## src/rtl/alu_exec_unit_if.sv

```systemverilog
// Request/response bus of the execute-stage ALU.
// Both directions use valid/ready: a transfer happens on a rising edge where
// valid and ready are both high; the source holds its payload until then.
interface alu_exec_unit_if #(
  parameter int WIDTH = 32
);
  logic             in_valid;
  logic             in_ready;
  logic [3:0]       alu_control;
  logic [WIDTH-1:0] operand_a;
  logic [WIDTH-1:0] operand_b;
  logic             out_valid;
  logic             out_ready;
  logic [WIDTH-1:0] result;
  logic             zero;

  modport master (
    output in_valid, alu_control, operand_a, operand_b, out_ready,
    input  in_ready, out_valid, result, zero
  );

  modport slave (
    input  in_valid, alu_control, operand_a, operand_b, out_ready,
    output in_ready, out_valid, result, zero
  );
endinterface

```

## src/rtl/alu_exec_unit.sv

```systemverilog
// Multi-cycle execute-stage ALU: one-cycle logic/arith/compare, iterative shifts.
// Define ALU_FAST_SHIFT_EN to replace the iterative shifter with a barrel shifter.
module alu_exec_unit #(
  parameter int WIDTH = 32,
  parameter int SHW   = $clog2(WIDTH)
) (
  input  logic                 clk,
  input  logic                 rst_n,
  alu_exec_unit_if.slave       bus,
  output logic [1:0]           dbg_state
);

  typedef enum logic [1:0] {
    IDLE  = 2'd0,
    SHIFT = 2'd1,
    DONE  = 2'd2
  } state_t;

  state_t           state_q, state_d;
  logic [WIDTH-1:0] data_q;
  logic             zero_q;
  logic [WIDTH-1:0] alu_comb;
  logic [SHW-1:0]   shamt;
  logic             accept;
  logic             start_shift;
  logic             load_result;

  assign shamt  = bus.operand_b[SHW-1:0];
  assign accept = bus.in_valid && (state_q == IDLE);

  always_comb begin
    alu_comb = '0;
    case (bus.alu_control)
      4'b0000: alu_comb = bus.operand_a & bus.operand_b;
      4'b0001: alu_comb = bus.operand_a | bus.operand_b;
      4'b0011: alu_comb = bus.operand_a ^ bus.operand_b;
      4'b0110: alu_comb = bus.operand_a - bus.operand_b;
      4'b1000: alu_comb = {{(WIDTH-1){1'b0}},
                           ($signed(bus.operand_a) < $signed(bus.operand_b))};
      4'b1001: alu_comb = {{(WIDTH-1){1'b0}}, (bus.operand_a < bus.operand_b)};
`ifdef ALU_FAST_SHIFT_EN
      4'b0100: alu_comb = bus.operand_a << shamt;
      4'b0101: alu_comb = bus.operand_a >> shamt;
      4'b0111: alu_comb = WIDTH'($signed(bus.operand_a) >>> shamt);
`else
      // Only reached with a zero shift amount; non-zero amounts go iterative.
      4'b0100, 4'b0101, 4'b0111: alu_comb = bus.operand_a;
`endif
      default: alu_comb = bus.operand_a + bus.operand_b;
    endcase
  end

`ifdef ALU_FAST_SHIFT_EN
  assign start_shift = 1'b0;
`else
  logic [SHW-1:0]   cnt_q;
  logic [1:0]       op_q;
  logic [WIDTH-1:0] shift_one;
  logic             is_shift;

  assign is_shift    = (bus.alu_control == 4'b0100) || (bus.alu_control == 4'b0101) ||
                       (bus.alu_control == 4'b0111);
  assign start_shift = accept && is_shift && (shamt != '0);

  // op_q holds alu_control[1:0]: 00 SLL, 01 SRL, 11 SRA.
  always_comb begin
    shift_one = '0;
    case (op_q)
      2'b00:   shift_one = {data_q[WIDTH-2:0], 1'b0};
      2'b01:   shift_one = {1'b0, data_q[WIDTH-1:1]};
      default: shift_one = {data_q[WIDTH-1], data_q[WIDTH-1:1]};
    endcase
  end

  always_ff @(posedge clk or negedge rst_n) begin
    if (!rst_n) begin
      cnt_q <= '0;
      op_q  <= 2'b00;
    end else if (start_shift) begin
      cnt_q <= shamt;
      op_q  <= bus.alu_control[1:0];
    end else if (state_q == SHIFT) begin
      cnt_q <= cnt_q - 1'b1;
    end
  end
`endif

  assign load_result = accept && !start_shift;

  always_ff @(posedge clk or negedge rst_n) begin
    if (!rst_n) begin
      data_q <= '0;
      zero_q <= 1'b0;
    end else if (load_result) begin
      data_q <= alu_comb;
      zero_q <= (alu_comb == '0);
    end
`ifndef ALU_FAST_SHIFT_EN
    else if (start_shift) begin
      data_q <= bus.operand_a;
    end else if (state_q == SHIFT) begin
      data_q <= shift_one;
      if (cnt_q == SHW'(1)) zero_q <= (shift_one == '0);
    end
`endif
  end

  always_ff @(posedge clk or negedge rst_n) begin
    if (!rst_n) state_q <= IDLE;
    else        state_q <= state_d;
  end

  always_comb begin
    state_d = state_q;
    case (state_q)
      IDLE: begin
        if (start_shift)      state_d = SHIFT;
        else if (accept)      state_d = DONE;
      end
`ifndef ALU_FAST_SHIFT_EN
      SHIFT: begin
        if (cnt_q == SHW'(1)) state_d = DONE;
      end
`endif
      DONE: begin
        if (bus.out_ready)    state_d = IDLE;
      end
      default:                state_d = IDLE;
    endcase
  end

  // Handshake outputs depend on registered state only.
  assign bus.in_ready  = (state_q == IDLE);
  assign bus.out_valid = (state_q == DONE);
  assign bus.result    = data_q;
  assign bus.zero      = zero_q;
  assign dbg_state     = state_q;

endmodule

```

## src/flat_wrapper.sv

```systemverilog
// flat-port wrapper written by rule: the top's interface ports become plain ports
module alu_exec_unit_flat 
#(
  parameter int WIDTH = 32,
  parameter int SHW   = $clog2(WIDTH)
)
  (clk, rst_n, dbg_state, bus_in_valid, bus_alu_control, bus_operand_a, bus_operand_b, bus_out_ready, bus_in_ready, bus_out_valid, bus_result, bus_zero);
  alu_exec_unit_if #(.WIDTH(WIDTH)) bus_i ();
  input  logic clk;
  input  logic rst_n;
  output logic [1:0] dbg_state;
  input wire logic [$bits(bus_i.in_valid)-1:0] bus_in_valid;
  input wire logic [$bits(bus_i.alu_control)-1:0] bus_alu_control;
  input wire logic [$bits(bus_i.operand_a)-1:0] bus_operand_a;
  input wire logic [$bits(bus_i.operand_b)-1:0] bus_operand_b;
  input wire logic [$bits(bus_i.out_ready)-1:0] bus_out_ready;
  output wire logic [$bits(bus_i.in_ready)-1:0] bus_in_ready;
  output wire logic [$bits(bus_i.out_valid)-1:0] bus_out_valid;
  output wire logic [$bits(bus_i.result)-1:0] bus_result;
  output wire logic [$bits(bus_i.zero)-1:0] bus_zero;
  assign bus_i.in_valid = bus_in_valid;
  assign bus_i.alu_control = bus_alu_control;
  assign bus_i.operand_a = bus_operand_a;
  assign bus_i.operand_b = bus_operand_b;
  assign bus_i.out_ready = bus_out_ready;
  assign bus_in_ready = bus_i.in_ready;
  assign bus_out_valid = bus_i.out_valid;
  assign bus_result = bus_i.result;
  assign bus_zero = bus_i.zero;
  alu_exec_unit #(.WIDTH(WIDTH), .SHW(SHW)) u_core (.clk(clk), .rst_n(rst_n), .bus(bus_i), .dbg_state(dbg_state));
endmodule
```

## config.mk

```make
export PLATFORM = asap7
export DESIGN_NAME = alu_exec_unit_flat
export DESIGN_NICKNAME = d
export VERILOG_FILES = /design/src/rtl/alu_exec_unit_if.sv /design/src/rtl/alu_exec_unit.sv /design/src/flat_wrapper.sv
export SDC_FILE = /design/constraint.sdc
export NUM_CORES = 1
export LEC_CHECK = 0
export ABC_AREA = 1
export BUFFER_PORTS_ARGS = -buffer_cell BUFx2_ASAP7_75t_R
export CAP_MARGIN = 20
export CORE_MARGIN = 2
export CORE_UTILIZATION = 30
export CORNER = TC
export CTS_BUF_LIST = BUFx2_ASAP7_75t_R
export DETAILED_ROUTE_END_ITERATION = 8
export PLACE_DENSITY = 0.45
export REMOVE_ABC_BUFFERS = 1
export SYNTH_ARGS = -nofsm -noshare
export SYNTH_HDL_FRONTEND = slang
export SYNTH_SLANG_ARGS = --single-unit
```

## constraint.sdc

```tcl
# times in ps, capacitances in fF
create_clock -name clk -period 1280 [get_ports clk]
set_input_delay 320 -clock clk [delete_from_list [all_inputs] [get_ports clk]]
set_output_delay 320 -clock clk [all_outputs]
set_load 1 [all_outputs]
```

Word-level counts from Yosys, hierarchy flattened

Index checks and enable logic that the tools add are counted.

Word-level logic and storage cells: 65
Flip-flop bits (word level): 42
Output and inout port bits: 37
Bits of input ports: 72

Add/sub/neg operators: 3
Bitwise logic cells: 3
Reduce and logical (&&, ||, !) cells: 20
Mux-type cells: 16
$lt $le $gt $ge: 2
Eq/ne operators: 16

Operators by type and width:

| operator                                                              | count |
|---|---|
| 32-bit one-hot mux with 7 select lines                                | 1 |
| 32-bit two-way mux                                                    | 3 |
| 32-bit logical NOT                                                    | 2 |
| 32-bit < comparator                                                   | 2 |
| 32-bit one-hot mux with 2 select lines                                | 1 |
| 32-bit adder                                                          | 1 |
| 32-bit bitwise AND                                                    | 1 |
| 32-bit OR                                                             | 1 |
| 32-bit subtractor                                                     | 1 |
| 32-bit bitwise XOR                                                    | 1 |
| 4-bit by 3-bit equality test with 1-bit output, second input constant | 4 |
| 5-bit two-way mux                                                     | 2 |
| 4-bit equality test, second input constant                            | 2 |
| 2-bit two-way mux                                                     | 4 |
| 2-bit != test, second input constant                                  | 3 |
| 2-bit one-hot mux with 3 select lines                                 | 1 |
| 3-bit AND reduction                                                   | 2 |
| 2-bit nonzero test                                                    | 3 |
| 5-bit by 1-bit equality test with 1-bit output, second input constant | 1 |
| 5-bit nonzero test                                                    | 1 |
| 5-bit by 1-bit subtractor with 5-bit output, second input constant    | 1 |
| 2-bit by 1-bit equality test with 1-bit output, second input constant | 2 |
| 4-bit by 1-bit equality test with 1-bit output, second input constant | 1 |
| 4-bit by 2-bit equality test with 1-bit output, second input constant | 1 |
| other kinds (10)                                                      | 18 |

Depth between registers and ports, before layout

Gate-level depths: netlist (run 1).

Word-level depth: 9
Depth in mapped cells: 20
Gate-level depth less buffers: 19

Least setup slack after synthesis (run 1)

Ideal clock, no wire load.

Path type: input to register
Start point: in bus_operand_a[4]
End point: reg u_core.zero_q (netlist: u_core.bus.zero)
Required time: 1257.3 ps
Slack: 550.4 ps
Arrival time: 706.9 ps
Stages on the path: 16
Buffers on the path: 1
Cells stage by stage: BUFx6f XOR2x2 OAI21x1 AOI21x1 AOI21x1 OAI21x1 OAI21x1 INVx1 OA211x2 FAx1 NAND2x1 AND5x1 OAI21x1 NOR3x1 NAND2x1 OAI21x1

Longest elaborated chain between the ends: 4
Elaborated cells between the ends (all ways): 10

RTL lines:

| item                                     | RTL line             | RTL |
|---|---|---|
| start: declaration                       | flat_wrapper.sv:14   | `input wire logic [$bits(bus_i.operand_a)-1:0] bus_operand_a;` |
| 32-bit adder (tied with other cells)     | alu_exec_unit.sv:49  | `default: alu_comb = bus.operand_a + bus.operand_b;` |
| 32-bit one-hot mux with 7 select lines * | alu_exec_unit.sv:33  | `case (bus.alu_control)` |
| 32-bit logical NOT *                     | alu_exec_unit.sv:96  | `zero_q <= (alu_comb == '0);` |
| 1-bit two-way mux *                      | alu_exec_unit.sv:94  | `end else if (load_result) begin` |
| end signal: assignment                   | alu_exec_unit.sv:96  |  |
| end signal: assignment                   | alu_exec_unit.sv:103 | `if (cnt_q == SHW'(1)) zero_q <= (shift_one == '0);` |
| end: declaration                         | alu_exec_unit.sv:21  | `logic zero_q;` |

Mark *: on every way between the ends. The rest lies on a longest branch, timed or not.
A chain may end at the register's enable or synchronous reset.

Worst setup path in the final report (run 1)

Start point: in bus_alu_control[1]
End point: reg u_core.zero_q (netlist: u_core.bus.zero)

Longest elaborated chain between the ends: 9
Elaborated cells between the ends (all ways): 23

RTL lines:

| item                                                                                           | RTL line           | RTL |
|---|---|---|
| start: declaration                                                                             | flat_wrapper.sv:13 | `input wire logic [$bits(bus_i.alu_control)-1:0] bus_alu_control;` |
| parallel branches: the longest is 9 deep, another holds 32-bit one-hot mux with 7 select lines | -                  |  |

Several ways; the timed one is not identified.

==> qor.yml, run 1 <==
logic_synthesis:
  yosys_register_bits: 42
  yosysSeqAreaShare_pct: 10.5
  synthXorXnorAreaFrac_pct: 6.05
  yosys_warnings: 1
  synth_cells: 1456
  yosys.area.top_type: "NAND2x1"
  synth_area_leaders: "NAND2x1, DFFASRHQNx1, AOI21x1, OAI21x1, NOR2x1"
  yosysUniqueCellTypes: 43
  synth.most_common_cell: "INVx1"
  synth_ff_type: "DFFASRHQNx1"
  synth_top_area_share_pct: 10.9
  synth_fa_ha_area_share_pct: 0.578
  synth-simple-area-share_pct: 33.7
  syn_area_sq_um: 151
  synth_common_cells: "INVx1, NAND2x1, NOR2x1"
  syn_avg_cell_area_sq_um: 0.104
  synthArstFlopShare_pct: 100
  synth_comb_area_leader: "compound AO/OA/AOI/OAI gates"
  synth_compound_area_share_pct: 38.1
power_and_ir_drop:
  pwr_density_cell_nw_per_um2: 2690
  leakagePower_nw: 112
  ir_drop_mv: 0.749
  total_power_mw: 0.434
detailed_routing:
  routedWlPerCell_um: 2.95
  first_pass_iters: 4
  antenna_left: 0
  drt-total-wl_um: 5060
  via_per_inst: 7.73
  dr_total_vias: 13260
  drc_errors: 0
  drtIter0Drc: 291
setup_path:
  ff2ff_setup_slack_ps: 747
  criticalPathCategory: "input pin to flop"
  end_kind: "flop"
  cp_max_fo: 17
  cp_cell_sequence: "BUFx2 -> INVx1 -> NOR2x1 -> AND2x2 -> INVx1 -> OAI21x1 -> AOI22x1 -> INVx1 -> AOI21x1 -> NAND2x1 -> NOR2x1 -> NAND2x1 -> NOR2x1 -> NAND2x1 -> NOR2x1 -> NAND2x1 -> OAI21x1"
  cpMaxStageDelayCell: "AND2x2"
  max_stage_delay_ps: 81
  worstPathRequired_ps: 1337
  timing.rr.start: "u_core.op_q[0]"
  startpoint: "bus_alu_control[1]"
  start_kind: "input pin"
  crit_buf_inv: 4
  cp.arrival_ps: 770
  crit_family: "simple AND/OR/NAND/NOR gates"
timing:
  setup_viol: 0
  post-route-period-util_pct: 55.7
  finClkSkew_ps: 5.09
  rsz0062_at_grt: "false"
  maxSlewViolCount: 0
  fin_setup_tns_ps: 0
  fmax_mhz: 1400
  finalCriticalPeriod_ps: 713
  slew_headroom_pct: 28.6
  hold_viol: 0
  timing_worst_slew_pin_value_ps: 228
global_route:
  grtUsageTotal_pct: 8.42
  grt_max_degree: 43
  grt_pass1_vias: 11614
  gr-total-overflow: 0
  grt_pass1_wl_um: 7240
clocking:
  post-cts-setup-buffers: 0
  post_cts_resized: 0
  clock-root-buffer: "BUFx2"
  cts_buffer_depth: 2
  cts_hold_buffers: 0
  htreeDepth: 2
  cts_tree: "built"
  clock_sinks: 42
  numCtsBuffers: 5
  worstSkewPairLatency_ps: 59
  cts.clk_slew.worst_paths_ps: 41
cells_and_area:
  layout.nets: 1626
  num_antenna_cells: 0
  synthToLayoutAreaGrowth_pct: 6.24
  drive_gt1_share_pct: 24.1
  n_fill_cell: 2633
floorplanning:
  ios: 109
  die_x_um: 26.5
  dieArea_sq_um: 701
  start_util_pct: 30.5
  row_count: 82
  die_h_um: 26.5
  coreArea_sq_um: 496
placed_design:
  io_buffers: 108
  place.gp.congestion: 0.609
  dpl.hpwl_um: 4220
run_status:
  outcome: "completed"
min_path:
  hold_path_class: "flop to flop"
  worstHoldStart: "u_core.bus.result[19]"
flow_run:
  max_cap_violations: 0
## metrics by stage
stage	setup WS, ps	utilization, %	cells	hold slack [ps]	instance area (sq um)
2_1_floorplan	473	-	1428	56.4	147
3_3_place_gp	494	32.3	1707	58.5	160
3_5_place_dp	506	32.3	1708	58.3	160
4_1_cts	573	32.4	1716	56.7	161
5_1_grt	555	32.4	1716	58.6	161
6_report	567	32.4	1716	56.6	161
## placed cells by master (no fill, tap or decap), types with 2 or more instances in the layout
cell / instances
INVx1: 216
XOR2x2: 36
AO221x1: 18
NAND2x1: 188
MAJx2: 2
AND4x1: 2
AOI221x1: 6
BUFx2: 113
AO32x1: 7
AO21x1: 107
XNOR2x2: 20
OA211x2: 12
AOI21x1: 131
DFFASRHQNx1: 42
OR3x1: 25
NOR2x1: 147
OAI22x1: 3
OAI21x1: 124
INVx2: 17
BUFx3: 7
AOI22x1: 36
AND3x1: 35
AND5x1: 6
OR5x1: 3
AO22x1: 5
NAND3x1: 20
FAx1: 3
NAND2x2: 11
OA22x2: 3
OA21x2: 49
NOR3x1: 6
NOR2x2: 9
OR2x2: 14
INVx3: 2
TIEHIx1: 42
AOI211x1: 4
AND2x2: 78
## final timing paths
path                                    endpoint  depth (start not counted)
max in group asynchronous  u_core.bus.result[25]                          1
hold / removal             u_core.bus.result[19]                          1
hold reg to reg            u_core.bus.result[19]                          1
setup reg to reg                 u_core.bus.zero                          9
setup / recovery                 u_core.bus.zero                         17
min in group asynchronous        u_core.cnt_q[0]                          1
## metal layers
metal / share of wire [%] / vias to the layer above / global-route usage [%] / routed length [um]
M5: 2.6 / 0 / 1.65 / 131
M4: 8.8 / 79 / 1.73 / 445
M7: 0 / - / 0 / 0
M3: 46 / 666 / 16.4 / 2340
M1: - / 4958 / - / -
M6: 0 / 0 / 0 / 0
M2: 42 / 7557 / 21.0 / 2140
## report_power, final
group	switching, mW	internal, mW	total (mW)
combinational	0.184	0.137	0.321
sequential	0.0265	0.0676	0.0940
clock	0.0144	0.00473	0.0191
## cells by family (layout without fill, tap and decap cells)
kind of cell    count (synthesis)  after routing
simple gates                  545            545
compound gates                505            505
buf+inv                       301            356
xor+xnor                       57             57
flops                          42             42
fa+ha+maj                       5              5
other cells                     1             42
## sequential cells by signal, indices dropped and copies added (netlist names)
register / cells
u_core.bus.result: 32
u_core.cnt_q: 5
u_core.dbg_state: 2
u_core.op_q: 2
u_core.bus.zero: 1
## cell type report
type                       instances  area (sq um)  share of cell area, %
timing repair buffer             116          8.69                   5.40
clock inverter                     3         0.190                  0.118
tap                              164          4.78                   2.97
clock buffer                       5         0.365                  0.227
tie                               42          1.84                   1.14
inverter                         232          10.4                   6.46
multi-input combinational       1112           119                   73.8
sequential                        42          15.9                   9.89
Note: power is estimated with default switching activity, not from simulation.
==> run 2, diff against run 1 <==
clock period = 740 ps   (was 1280 ps; I/O delays follow)
==> run 2 against run 1 <==
  * Register-to-register slack got worse by 490 ps
  * Cell area is 0.26% higher
  * Sequential power up 67%
  * Worst setup slack worse by 420 ps
  * Critical endpoint is now u_core.cnt_q[4]
  * Largest power group unchanged
  * Highest routed layer unchanged
==> qor.yml, run 2 (synthesis results as in run 1) <==
clocking:
  worstSkewPairLatency_ps: 60  # about the same
  cts.clk_slew.worst_paths_ps: 37  # -4 ps
  clock_sinks: 42  # unchanged
  htreeDepth: 2  # unchanged
  clock-root-buffer: "BUFx2"
  cts_hold_buffers: 0  # unchanged
  cts_tree: "built"
  post-cts-setup-buffers: 0  # unchanged
  post_cts_resized: 0  # unchanged
  numCtsBuffers: 5  # unchanged
  cts_buffer_depth: 2  # unchanged
cells_and_area:
  layout_commonest_cell: "INVx1"
  layout.nets: 1633  # +0.43%
  largest_reg_flops: 32  # unchanged
  n_fill_cell: 2667  # +1.3%
  final_cell_mix: "INVx1, NAND2x1, NOR2x1"
  drive_gt1_share_pct: 24.3  # +0.24 points
  synthToLayoutAreaGrowth_pct: 6.52
  num_antenna_cells: 0  # unchanged
  final_area_sq_um: 161  # +0.26%
setup_path:
  criticalPathCategory: "input pin to flop"
  cp.arrival_ps: 649  # -121 ps
  worstPathRequired_ps: 798  # -539 ps
  end_kind: "flop"
  cp_max_fo: 37  # +20
  start_kind: "input pin"
floorplanning:
  dieArea_sq_um: 701  # unchanged
  coreArea_sq_um: 496  # unchanged
  start_util_pct: 30.5  # unchanged
  ios: 109  # unchanged
  die_x_um: 26.5  # unchanged
  row_count: 82  # unchanged
  die_h_um: 26.5  # unchanged
detailed_routing:
  via_per_inst: 7.63  # -1.3%
  dr_total_vias: 13129  # -0.99%
  routedWlPerCell_um: 2.94  # about the same
  drt-total-wl_um: 5070  # +0.20%
  drtIter0Drc: 222  # -24%
  drc_errors: 0  # unchanged
  antenna_left: 0  # unchanged
  first_pass_iters: 4  # unchanged
global_route:
  grt_max_degree: 43  # unchanged
  grtUsageTotal_pct: 8.46  # +0.042 points
  grt_pass1_wl_um: 7260  # +0.28%
  grt_pass1_vias: 11631  # +0.15%
  gr-total-overflow: 0  # unchanged
timing:
  post-route-period-util_pct: 79.9
  fin_hold_ws_ps: 57.9  # +1.34 ps
  finalCriticalPeriod_ps: 591
  fmax_mhz: 1690
  finClkSkew_ps: 5.68  # +0.592 ps
  slew_headroom_pct: 31.9  # +3.3 points
  fin_setup_tns_ps: 0  # unchanged
  hold_viol: 0  # unchanged
  rsz0062_at_grt: "false"
  maxSlewViolCount: 0  # unchanged
  setup_viol: 0  # unchanged
  timing_worst_slew_pin_value_ps: 218  # -10.6 ps
min_path:
  hold_path_class: "flop to flop"
power_and_ir_drop:
  leakagePower_nw: 113  # +0.68%
  ir_drop_mv: 1.47  # +97%
  pwr_density_cell_nw_per_um2: 4640  # +72%
run_status:
  outcome: "completed"
placed_design:
  io_buffers: 108  # unchanged
  dpl.hpwl_um: 4240  # +0.53%
  place.gp.congestion: 0.590  # -3.1%
  placed_cell_area_sq_um: 161  # +0.35%
flow_run:
  max_cap_violations: 0  # unchanged
[run 2: cell types whose count changed in the layout (fill, tap and decap cells not counted)]
cell    before  now
BUFx10       1    0
BUFx3        7   14
BUFx6f       0    1
INVx2       17   16
INVx3        2    1
[run 2: layout make-up]
type	instances	area [sq um]	share of cell area, %
multi-input combinational	1112	119	73.6
tie	42	1.84	1.14
timing repair buffer	123	9.24	5.73
clock inverter	1	0.0583	0.0361
tap	164	4.78	2.96
clock buffer	5	0.365	0.226
inverter	232	10.4	6.44
sequential	42	15.9	9.87
[run 2: power breakdown]
group | total [mW] | leakage [nW] | switching, mW | internal (mW)
Clock | 0.0300 | 0.392 | 0.0227 | 0.00727
Combinational | 0.562 | 105 | 0.325 | 0.237
Sequential | 0.157 | 7.43 | 0.0397 | 0.117
Total | 0.749 | 113 | 0.387 | 0.361
[run 2: through the flow]
stage	total power, mW	setup slack (ps)	util [%]	std cells
floorplan	0.588	68.3	-	1428
global placement	0.721	101	32.4	1715
detailed placement	0.720	96.9	32.4	1715
CTS	0.750	165	32.5	1721
global route	0.783	147	32.5	1721
finish	0.749	149	32.5	1721
[run 2: final timing paths]
kind	slack, ps	startpoint	endpoint	depth (start not counted)
worst min-delay path	58	u_core.bus.result[19]	u_core.bus.result[19]	1
worst max register to register	260	u_core.op_q[1]	u_core.bus.zero	10
worst min register to register	58	u_core.bus.result[19]	u_core.bus.result[19]	1
worst max-delay path	149	bus_alu_control[3]	u_core.cnt_q[4]	9
min in group asynchronous	151	rst_n	u_core.cnt_q[0]	1
max in group asynchronous	530	rst_n	u_core.bus.result[27]	1
[run 2: worst max-delay path, stage by stage]
cell and delay [ps]:
BUFx2 22, INVx1 29, NAND2x1 25, NOR2x1 93, AND3x1 45, BUFx6f 36, INVx1 87, OA211x2 80
AO21x1 24
[run 2: metal layers]
layer	vias to the layer above	routed length, um	part of all wire [%]	track usage, %
M3	689	2350	46	16.5
M6	0	0	0	0
M2	7387	2150	42	20.8
M5	0	159	3.1	1.96
M4	83	410	8.1	1.74
M7	-	0	0	0
M1	4970	-	-	-
==> run 3, diff against run 2 <==
clock period = 550 ps   (was 740 ps; I/O delays follow)
==> run 3 against run 2 <==
  * Combinational power up 40%
  * Sequential power grew 34%
  * Core utilization grew 2.5 points
  * Die area did not move
  * Sequential share of layout area shrank 0.71 points
  * Sequential cell count did not move
  * Routed wire length up 0.79%
  * Critical path depth up 9
  * Global-route usage rose by 0.087 points
  * Worst hold slack worse by 1.5 ps
  * Count of clock-buffer cells in the layout increased by 1
  * Critical path type unchanged
  * Power is 39% higher
==> qor.yml, run 3 (synthesis results as in run 1) <==
run_status:
  outcome: "completed"
power_and_ir_drop:
  pwr_density_cell_nw_per_um2: 5970  # +29%
  ir_drop_mv: 2.09  # +42%
  leakagePower_nw: 129  # +14%
placed_design:
  dp_slack_ps: -19.9  # -117 ps
  place.gp.congestion: 0.586  # -0.66%
  placedCellCount: 1854  # +8.1%
  dpl.hpwl_um: 4390  # +3.4%
  io_buffers: 108  # unchanged
cells_and_area:
  final_cell_mix: "INVx1, NAND2x1, BUFx3"
  stdcell_count: 1862  # +8.2%
  seq_area_sq_um: 15.9  # unchanged
  layout.nets: 1772  # +8.5%
  largest_reg_flops: 32  # unchanged
  synthToLayoutAreaGrowth_pct: 14.8
  multi_input_area_sq_um: 119  # unchanged
  layout_commonest_cell: "INVx1"
  n_fill_cell: 2777  # +4.1%
  num_antenna_cells: 0  # unchanged
  drive_gt1_share_pct: 30.6  # +6.3 points
setup_path:
  crit_buf_inv: 3  # -1
  start_kind: "input pin"
  startpoint: "bus_operand_a[0]"
  worstPathRequired_ps: 590  # -207 ps
  timing.rr.start: "u_core.op_q[0]"
  worstSetupEndpoint: "u_core.bus.zero"
  ff2ff_setup_slack_ps: 120  # -140 ps
  cp.depth: 18  # +9
  crit_family: "compound AO/OA/AOI/OAI gates"
  cp_cell_sequence: "BUFx2 -> INVx1 -> NAND2x1 -> OAI21x1 -> AOI21x1 -> NAND2x1 -> AOI21x1 -> OAI21x1 -> OAI21x1 -> INVx1 -> OA211x2 -> FAx1 -> NAND2x1 -> AND5x1 -> OAI21x1 -> NOR3x1 -> NAND2x1 -> OAI21x1"
  ff2ff_path_depth: 9  # -1
  criticalPathCategory: "input pin to flop"
  path_common_cell: "OAI21x1"
  cpMaxStageDelayCell: "FAx1"
  r2r_end: "u_core.bus.zero"
  max_stage_delay_ps: 45  # -47 ps
  end_kind: "flop"
  cp.arrival_ps: 545  # -104 ps
  cp_max_fo: 4  # -89%
timing:
  finalCriticalPeriod_ps: 505
  finClkSkew_ps: 6.36  # +0.681 ps
  fmax_mhz: 1980
  timing_worst_slew_pin_value_ps: 213  # -5.07 ps
  slew_headroom_pct: 33.5  # +1.6 points
  post-route-period-util_pct: 91.8
  setup_ws_ps: 45.3  # -103 ps
  rsz0062_at_grt: "false"
  setup_viol: 0  # unchanged
  maxSlewViolCount: 0  # unchanged
  hold_viol: 0  # unchanged
min_path:
  hold_path_class: "flop to flop"
  worstHoldStart: "u_core.bus.result[0]"
clocking:
  cts.clk_slew.worst_paths_ps: 42  # +5 ps
  post-cts-setup-buffers: 0  # unchanged
  clock_sinks: 42  # unchanged
  post_cts_resized: 0  # unchanged
  clock-root-buffer: "BUFx2"
  numCtsBuffers: 5  # unchanged
  cts_tree: "built"
  htreeDepth: 2  # unchanged
  cts_buffer_depth: 2  # unchanged
  worstSkewPairLatency_ps: 58  # about the same
  cts_hold_buffers: 0  # unchanged
detailed_routing:
  drtIter0Drc: 293  # +32%
  via_per_inst: 7.35  # -3.6%
  antenna_left: 0  # unchanged
  routedWlPerCell_um: 2.74  # -6.8%
  first_pass_iters: 4  # unchanged
  drc_errors: 0  # unchanged
  drt-total-wl_um: 5110  # +0.79%
  dr_total_vias: 13693  # +4.3%
floorplanning:
  die_h_um: 26.5  # unchanged
  coreArea_sq_um: 496  # unchanged
  start_util_pct: 30.5  # unchanged
  row_count: 82  # unchanged
  ios: 109  # unchanged
  die_x_um: 26.5  # unchanged
  dieArea_sq_um: 701  # unchanged
global_route:
  grt_pass1_wl_um: 7390  # +1.8%
  grt_pass1_vias: 12218  # +5.0%
  gr-total-overflow: 0  # unchanged
  grtUsageTotal_pct: 8.55  # +0.087 points
  grt_max_degree: 43  # unchanged
flow_run:
  max_cap_violations: 0  # unchanged
==> run 3: changes by cell type in the layout (fill, tap and decap cells not counted), sizes merged <==
cell  delta
INV      +1
BUF    +140
==> run 3: routing by layer <==
| metal | up-vias | share of wire [%] | routed length (um) | track usage, % |
|---|---|---|---|---|
| M1 | 5248 | - | - | - |
| M2 | 7655 | 41 | 2070 | 20.4 |
| M3 | 711 | 48 | 2470 | 17.5 |
| M4 | 77 | 8.8 | 447 | 1.81 |
| M5 | 2 | 2.3 | 116 | 1.51 |
| M6 | 0 | 0.039 | 2 | 0 |
| M7 | - | 0 | 0 | 0 |
==> run 3: through the flow <==
stage | hold slack (ps) | util (%) | total power, mW | cell area [sq um] | TNS [ps]
after floorplan | 56.4 | - | 0.792 | 147 | -1230
after global placement | 58.3 | 34.9 | 0.997 | 173 | -28.4
after detailed placement | 58.8 | 34.9 | 1.00 | 173 | -32.4
after CTS | 56.8 | 35.0 | 1.04 | 174 | 0
after global routing | 58.0 | 35.0 | 1.09 | 174 | 0
final | 56.5 | 35.0 | 1.04 | 174 | 0
==> run 3: worst min-delay path by stage <==
| stage | endpoint | cells after the start |
|---|---|---|
| finish | u_core.bus.result[0] | 1 |
| global route | u_core.bus.result[19] | 1 |
| CTS | u_core.bus.result[0] | 1 |
| detailed placement | u_core.bus.result[0] | 1 |
| global placement | u_core.bus.result[19] | 1 |
| floorplan | u_core.bus.result[0] | 1 |
==> run 3: report_power, final <==
part	internal [mW]	switching, mW	leakage [nW]	total [mW]
registers	0.157	0.0522	7.43	0.210
clock network	0.0120	0.0310	0.512	0.0429
logic	0.345	0.439	121	0.785
==> run 3: cell type report <==
| cell class | count | area share (%) |
|---|---|---|
| Multi-Input combinational cell | 1112 | 68.3 |
| Tie cell | 42 | 1.06 |
| Tap cell | 164 | 2.75 |
| Inverter | 232 | 5.98 |
| Timing Repair Buffer | 262 | 12.4 |
| Clock buffer | 6 | 0.252 |
| Sequential cell | 42 | 9.16 |
| Clock inverter | 2 | 0.0671 |
==> run 3: worst register-to-register path, delay by kind of cell, from the launching register on <==
kind	cells	stage delay, ps
AOI/OAI and AO/OA	3	83
buffers and inverters	1	103
and+or+nand+nor	5	162
DFF	1	68
